--- src/rtl/pll_reset_sequencer.sv ---
// pll_reset_sequencer: PLL reset pulse, lock timeout/retry, lock filtering and design reset release.
module pll_reset_sequencer #(
    parameter int LOCK_FILTER    = 1024,
    parameter int HOLD_CYCLES    = 256,
    parameter int TIMEOUT_CYCLES = 1200000,
    parameter int PLL_RST_CYCLES = 16,
    parameter int MAX_RETRIES    = 7
) (
    input  logic       clock,
    input  logic       reset_n,
    input  logic       pll_lock,
    output logic       pll_resetb,
    output logic       reset_out,
    output logic       ready,
    output logic       fail,
    output logic [2:0] retries
);
    localparam int MAX_A = LOCK_FILTER > HOLD_CYCLES ? LOCK_FILTER : HOLD_CYCLES;
    localparam int MAX_B = TIMEOUT_CYCLES > PLL_RST_CYCLES ? TIMEOUT_CYCLES : PLL_RST_CYCLES;
    localparam int MAX_P = MAX_A > MAX_B ? MAX_A : MAX_B;
    localparam int CW = $clog2(MAX_P) + 1;
    localparam logic [CW-1:0] PRC_END = CW'(PLL_RST_CYCLES - 1);
    localparam logic [CW-1:0] TO_END  = CW'(TIMEOUT_CYCLES - 1);
    localparam logic [CW-1:0] LF_END  = CW'(LOCK_FILTER - 1);
    localparam logic [CW-1:0] HC_END  = CW'(HOLD_CYCLES - 1);
    localparam logic [2:0]    MAX_R   = 3'(MAX_RETRIES);
    typedef enum logic [2:0] {PLL_RST, WAIT_LOCK, FILTER, HOLD, RUN, FAIL} state_t;
    state_t state, nxt;
    logic [CW-1:0] cnt;
    logic lock_m, lock_s, inc_retry;
    always_ff @(posedge clock or negedge reset_n) begin
        if (!reset_n) begin
            lock_m <= 1'b0;
            lock_s <= 1'b0;
        end else begin
            lock_m <= pll_lock;
            lock_s <= lock_m;
        end
    end
    always_comb begin
        nxt = state;
        inc_retry = 1'b0;
        case (state)
            PLL_RST:   nxt = cnt == PRC_END ? WAIT_LOCK : PLL_RST;
            WAIT_LOCK: begin
                // lock has priority over a coincident timeout
                if (lock_s) nxt = FILTER;
                else if (cnt == TO_END) begin
                    nxt = retries >= MAX_R ? FAIL : PLL_RST;
                    inc_retry = retries < MAX_R;
                end
            end
            FILTER:    nxt = !lock_s ? WAIT_LOCK : cnt == LF_END ? HOLD : FILTER;
            HOLD:      nxt = !lock_s ? WAIT_LOCK : cnt == HC_END ? RUN : HOLD;
            RUN:       nxt = lock_s ? RUN : WAIT_LOCK;
            FAIL:      nxt = FAIL;
            default:   nxt = PLL_RST;
        endcase
    end
    always_ff @(posedge clock or negedge reset_n) begin
        if (!reset_n) begin
            state      <= PLL_RST;
            cnt        <= '0;
            retries    <= 3'd0;
            pll_resetb <= 1'b0;
            reset_out  <= 1'b1;
            ready      <= 1'b0;
            fail       <= 1'b0;
        end else begin
            state      <= nxt;
            cnt        <= nxt != state ? '0 : cnt + CW'(1);
            retries    <= (nxt == RUN && state != RUN) ? 3'd0 : inc_retry ? retries + 3'd1 : retries;
            pll_resetb <= !(nxt == PLL_RST || nxt == FAIL);
            reset_out  <= nxt != RUN;
            ready      <= nxt == RUN;
            fail       <= nxt == FAIL;
        end
    end
endmodule

--- config.mk ---
export PLATFORM = ihp-sg13g2
export DESIGN_NAME = pll_reset_sequencer
export DESIGN_NICKNAME = d
export VERILOG_FILES = /design/src/rtl/pll_reset_sequencer.sv
export SDC_FILE = /design/constraint.sdc
export NUM_CORES = 1
export LEC_CHECK = 0
export BUFFER_PORTS_ARGS = -buffer_cell sg13g2_buf_2
export CORE_AREA = 18 18 100 103
export CTS_CLUSTER_DIAMETER = 50
export DETAILED_ROUTE_END_ITERATION = 10
export DIE_AREA = 0 0 118 121
export PLACE_DENSITY = 0.79
export RECOVER_POWER = 50
export SYNTH_ARGS = -nofsm -noshare
export SYNTH_HDL_FRONTEND = slang
export SYNTH_SLANG_ARGS = --single-unit
--- constraint.sdc ---
create_clock -name clock -period 1.4 [get_ports clock]
set_input_delay 0.07 -clock clock [delete_from_list [all_inputs] [get_ports clock]]
set_output_delay 0.07 -clock clock [all_outputs]
set_load 0.01 [all_outputs]
==> results.yml, run 1 <==
setup_path:
  worstPathArrival_ns: 1.54
  crit_family: "simple AND/OR/NAND/NOR gates"
  critical_path_class: "register to register"
  cp_cell_sequence: "nand4_1 -> or4_1 -> or4_1 -> a21o_1 -> o21ai_1 -> buf_2 -> buf_8 -> nor3_2"
  cpMostUsedCell: "or4_1"
  required_ns: 1.51
  path_buf_inv: 2
  end_kind: "register"
  cp_slowest_cell: "or4_1"
  path_max_fanout: 8
  critPathLaunchType: "register"
  cpPeakStageDelay_ns: 0.21
routing:
  wl_um: 5620
  drtIter0Drc: 79
  drt-wirelength-per-cell_um: 21.5
  routed_via_density: 5.94
  vias: 1550
  ant_nets: 0
  drt_first_pass_iters: 4
  drc: 0
placed_design:
  portBuffers: 9
  dp_hpwl_um: 3820
  gp_routability_congestion: 0.480
  pre_cts_ws_ns: -0.0681
yosys:
  synth_cell_types: 28
  synthTopCellsByArea: "dfrbpq_1 (52%), nor3_1 (7.9%), xnor2_1 (5.0%), xor2_1 (4.5%), nand2_1 (2.9%)"
  ys_ff_latch: 34
  synth_top_area_share: 0.520
  yosysSeqAreaShare: 0.520
  netlist_area_sq_um: 3200
  synth_top_area_cell: "dfrbpq_1"
  syn_nets: 185
  syn_avg_cell_area_sq_um: 17.6
  postSynthCellCount: 182
  yosys_warnings: 1
floorplanning:
  initial_utilization: 0.472
  die_w_um: 118
  coreArea_sq_um: 6790
  taps: 0
  placementRows: 22
  io_pins: 10
  die_area_sq_um: 14300
  die_h_um: 121
sta:
  slew_headroom: 0.896
  fmax_mhz: 696
  drv_fanout: 0
  fin_crit_ns: 1.44
  finalCritPeriodShare: 1.03
  rsz0062_at_grt: "yes"
  drv_slew: 0
  setup_viol: 22
  worst_pin_slew_ns: 0.260
  finalWorstSetupSlack_ns: -0.0361
  hold_viol: 0
  clock_skew_ns: 0.00868
cells_and_area:
  diodes: 0
  multi_input_comb_area_sq_um: 1560
  final-seq-area_sq_um: 1680
  mostFrequentLayoutCells: "buf_1 (47), dfrbpq_1 (25), nor3_2 (20)"
  layout_commonest_cell: "buf_1"
  drive_above_1_share: 0.257
  fill_cells: 351
  area_delta_synth_final_pct: 27.4
  nets: 259
outcome:
  violations: "negative setup slack"
  outcome: "finished, violations left"
grt:
  gr-total-overflow: 0
  grt_pass1_wl_um: 8890
  track_usage: 0.0568
  grt_pass1_vias: 1550
  grt_max_degree: 9
  antenna_found_initial: 0
power_and_ir_drop:
  p_leak_uw: 0.193
  power_density_nw_per_um2: 644
  power_uw: 2630
  ir_worst_vdd_mv: 5.07
clock_tree:
  cts_max_path_buffers: 2
  clk_pin_slew_ns: 0.04
  clk_latency_ns: 0.23
  clockRootBuffer: "buf_4"
  cts.sinks: 34
  cts_tree: "built"
  numCtsBuffers: 9
  cts-htree-levels: 3
job:
  drv_cap: 0
min_path:
  min_path_type: "input port to asynchronous set/reset pin"
final timing paths:
path	from	endpoint	slack (ns)	depth (start not counted)
min in group clock	lock_m	lock_s	0.20	0
worst min-delay path	reset_n	cnt[1]	0.19	1
max in group asynchronous	reset_n	cnt[10]	0.91	2
worst max register to register	cnt[9]	cnt[14]	-0.04	8
worst max-delay path	cnt[9]	cnt[14]	-0.04	8
worst min register to register	lock_m	lock_s	0.20	0
metal layers:
layer / up-vias / wire length [um] / GRT usage
Metal1: 825 / - / -
Metal2: 674 / 3080 / 0.155
Metal3: 51 / 2200 / 0.0802
Metal4: 0 / 335 / 0.00415
Metal5: - / 0 / 0
report_power, final:
part | switching, uW | internal, uW
Sequential | 50.8 | 1470
Combinational | 326 | 288
Clock | 237 | 256
Total | 613 | 2010
through the flow:
stage          cells  cell area, sq um   util  TNS (ns)  hold WS [ns]
6_report         261              4080  0.601    -0.477         0.190
5_1_grt          261              4080  0.601     -2.73         0.195
4_1_cts          250              3840  0.566  -0.00185        0.0985
3_5_place_dp     227              3570  0.525    -0.826         0.161
3_3_place_gp     227              3570  0.525    -0.898         0.162
2_1_floorplan    182              3220      -    -0.154         0.102
final cells by class:
type | count | share of cell area
clock buffer | 10 | 0.0338
clock inverter | 6 | 0.00800
inverter | 10 | 0.0133
multi-input combinational | 132 | 0.383
sequential | 34 | 0.412
timing repair buffer | 69 | 0.149
what timing repair did:
action,4_1_cts,5_1_grt
hold endpoints to repair,1,0
resized for setup,7,27
hold buffers,1,0
setup buffers,6,12
endpoints found under the setup margin,25,28
pin swaps,9,20
cell families (layout without fill, tap and decap cells):
family / count (synthesis) / in the layout / synth area share
AO/OA/AOI/OAI: 16 / 16 / 0.0532
XOR/XNOR: 21 / 21 / 0.0951
buffers and inverters: 16 / 95 / 0.0408
flip-flops: 34 / 34 / 0.520
multiplexers: 2 / 2 / 0.0113
AND/OR/NAND/NOR: 93 / 93 / 0.280
sequential cells by signal (all words and copies together), names as in the netlist:
| name | flops |
|---|---|
| state | 3 |
| lock_m | 1 |
| lock_s | 1 |
| retries | 3 |
| ready | 1 |
| pll_resetb | 1 |
| cnt | 22 |
| reset_out | 1 |
| fail | 1 |
synthesized netlist by cell type, drive strengths merged:
cell,count
xor2,10
and3,4
mux2,2
nor3,30
xnor2,11
and2,4
nand4,8
a21oi,4
and4,2
nor4,5
inv,10
nor2b,2
nand2b,3
o21ai,6
a21o,2
or2,1
nand2,13
nor2,12
buf,6
a22oi,1
nand3,7
a221oi,3
dfrbpq,34
or4,2
Power figures use the tool's default switching activity.
==> run 2, diff against run 1 <==
BUFFER_PORTS_ARGS = unset   (was -buffer_cell sg13g2_buf_2)
CTS_BUF_LIST = sg13g2_buf_4 sg13g2_buf_8   (was unset)
DONT_BUFFER_PORTS = 1   (was unset)
PLACE_DENSITY = 0.77   (was 0.79)
==> run 2 against run 1 <==
  * The run still ends with negative setup slack unresolved
  * Clock skew is 0.0012 ns lower
  * Final cell count is 3.1% higher
  * Via count is 5.7% higher
  * Clock power is 3% lower
  * Global-route usage hardly changed
  * Die area stayed put
  * Largest cell class unchanged
==> results.yml, run 2 (synthesized netlist as in run 1, its figures left out) <==
outcome:
  outcome: "finished, violations left"
  violations: "negative setup slack"
routing:
  drtIter0Drc: 78
  vias: 1639
  drt-wirelength-per-cell_um: 22.3
  wl_um: 5990
  routed_via_density: 6.09
  wl_metal4_um: 291
  ant_nets: 0
  drc: 0
  drt_first_pass_iters: 4
  metal2Wirelength_um: 3400
  route.metal3.wl_um: 2270
placed_design:
  gp_routability_congestion: 0.466
  dp_cells: 221
  portBuffers: 0
  pre_cts_ws_ns: -0.0682
  dp_hpwl_um: 3740
clock_tree:
  cts.sinks: 34
  clockRootBuffer: "buf_4"
  clk_pin_slew_ns: 0.04
  cts-htree-levels: 3
  clk_latency_ns: 0.22
  numCtsBuffers: 9
  cts_max_path_buffers: 2
  cts_tree: "built"
cells_and_area:
  stdcell_count: 269
  top_regs: "cnt (22), retries (3), state (3)"
  fin_util: 0.613
  nets: 268
  area_delta_synth_final_pct: 29.8
  layout_commonest_cell: "buf_1"
  diodes: 0
  drive_above_1_share: 0.204
  largest_reg_flops: 22
  mostFrequentLayoutCells: "buf_1 (61), dfrbpq_1 (26), inv_1 (16), nor3_1 (16), nor3_2 (14)"
  largest-register: "cnt"
floorplanning:
  coreArea_sq_um: 6790
  die_h_um: 121
  die_area_sq_um: 14300
  taps: 0
  initial_utilization: 0.472
  placementRows: 22
  io_pins: 10
  die_w_um: 118
sta:
  rsz0062_at_grt: "yes"
  hold_viol: 0
  finalCritPeriodShare: 1.03
  worst_pin_slew_ns: 0.252
  hold_slack_ns: 0.196
  drv_slew: 0
  slew_headroom: 0.900
  fmax_mhz: 697
  clock_skew_ns: 0.00751
  drv_fanout: 0
  fin_crit_ns: 1.44
  finalWorstSetupSlack_ns: -0.0355
  setup_viol: 1
power_and_ir_drop:
  p_sw_frac: 0.226
  power_uw: 2660
  intPower_uw: 2050
  ir_worst_vdd_mv: 5.78
  seqPwrFrac: 0.569
  switchingPower_uw: 601
  power_density_nw_per_um2: 638
  combPwrFrac: 0.251
  clock_power_share: 0.180
  p_leak_uw: 0.190
grt:
  grt_max_degree: 35
  gr-total-overflow: 0
  grt_pass1_vias: 1504
  track_usage: 0.0569
  grt_pass1_wl_um: 8860
  antenna_found_initial: 0
setup_path:
  critical_path_class: "register to register"
  path_max_fanout: 6
  end_kind: "register"
  worstPathArrival_ns: 1.51
  required_ns: 1.48
  critPathLaunchType: "register"
job:
  drv_cap: 0
min_path:
  min_path_type: "register to register"
[run 2: per-stage QoR]
stage | area [sq um] | TNS, ns
floorplan | 3220 | -0.154
global placement | 3480 | -0.00310
detailed placement | 3480 | -0.738
CTS | 3860 | 0
global route | 4160 | -1.28
finish | 4160 | -0.0355
[run 2: power groups by stage]
| stage | logic [uW] | registers, uW | clock network [uW] |
|---|---|---|---|
| after CTS | 459 | 1520 | 489 |
| after global placement | 384 | 1530 | 0 |
| final | 666 | 1510 | 478 |
| after detailed placement | 406 | 1530 | 0 |
| after global routing | 717 | 1520 | 532 |
| after floorplan | 299 | 1540 | 0 |
[run 2: repair_timing]
action                                 4_1_cts  5_1_grt
endpoints found under the hold margin       35        0
pin swaps                                    8       18
hold buffers                                 2        0
setup buffers                               15       15
setup endpoints to repair                   21       29
resized for setup                           10       28
[run 2: area by class of cell]
class	count	area, sq um
fillers	337	2630
flip-flops and latches	34	1680
multi-input cells	132	1530
repair buffers	78	729
clock buffers	9	131
inverters	10	54.4
clock inverters	6	32.7
[run 2: critical path: stages (launching register included)]
cell and delay (ns):
dfrbpq_1 0.20, buf_1 0.11, nor4_1 0.16, nand4_1 0.15, o21ai_1 0.14, a21o_1 0.12
o21ai_1 0.07, buf_4 0.11, buf_8 0.09, nor3_1 0.13
[run 2: path summary, 6_finish.rpt]
path / startpoint / to / slack, ns / cells past startpoint
max: cnt[7] / cnt[10] / -0.04 / 9
min: lock_m / lock_s / 0.20 / 0
max reg2reg: cnt[7] / cnt[10] / -0.04 / 9
min reg2reg: lock_m / lock_s / 0.20 / 0
max in group asynchronous: reset_n / cnt[2] / 0.35 / 4
min in group asynchronous: reset_n / state[1] / 0.49 / 2
[run 2: metal layers]
metal | vias to the layer above | global-route usage | share of wire
Metal4 | 3 | 0.00277 | 0.049
Metal1 | 842 | - | -
Metal2 | 730 | 0.163 | 0.57
Metal5 | - | 0 | 0.0038
Metal3 | 64 | 0.0754 | 0.38
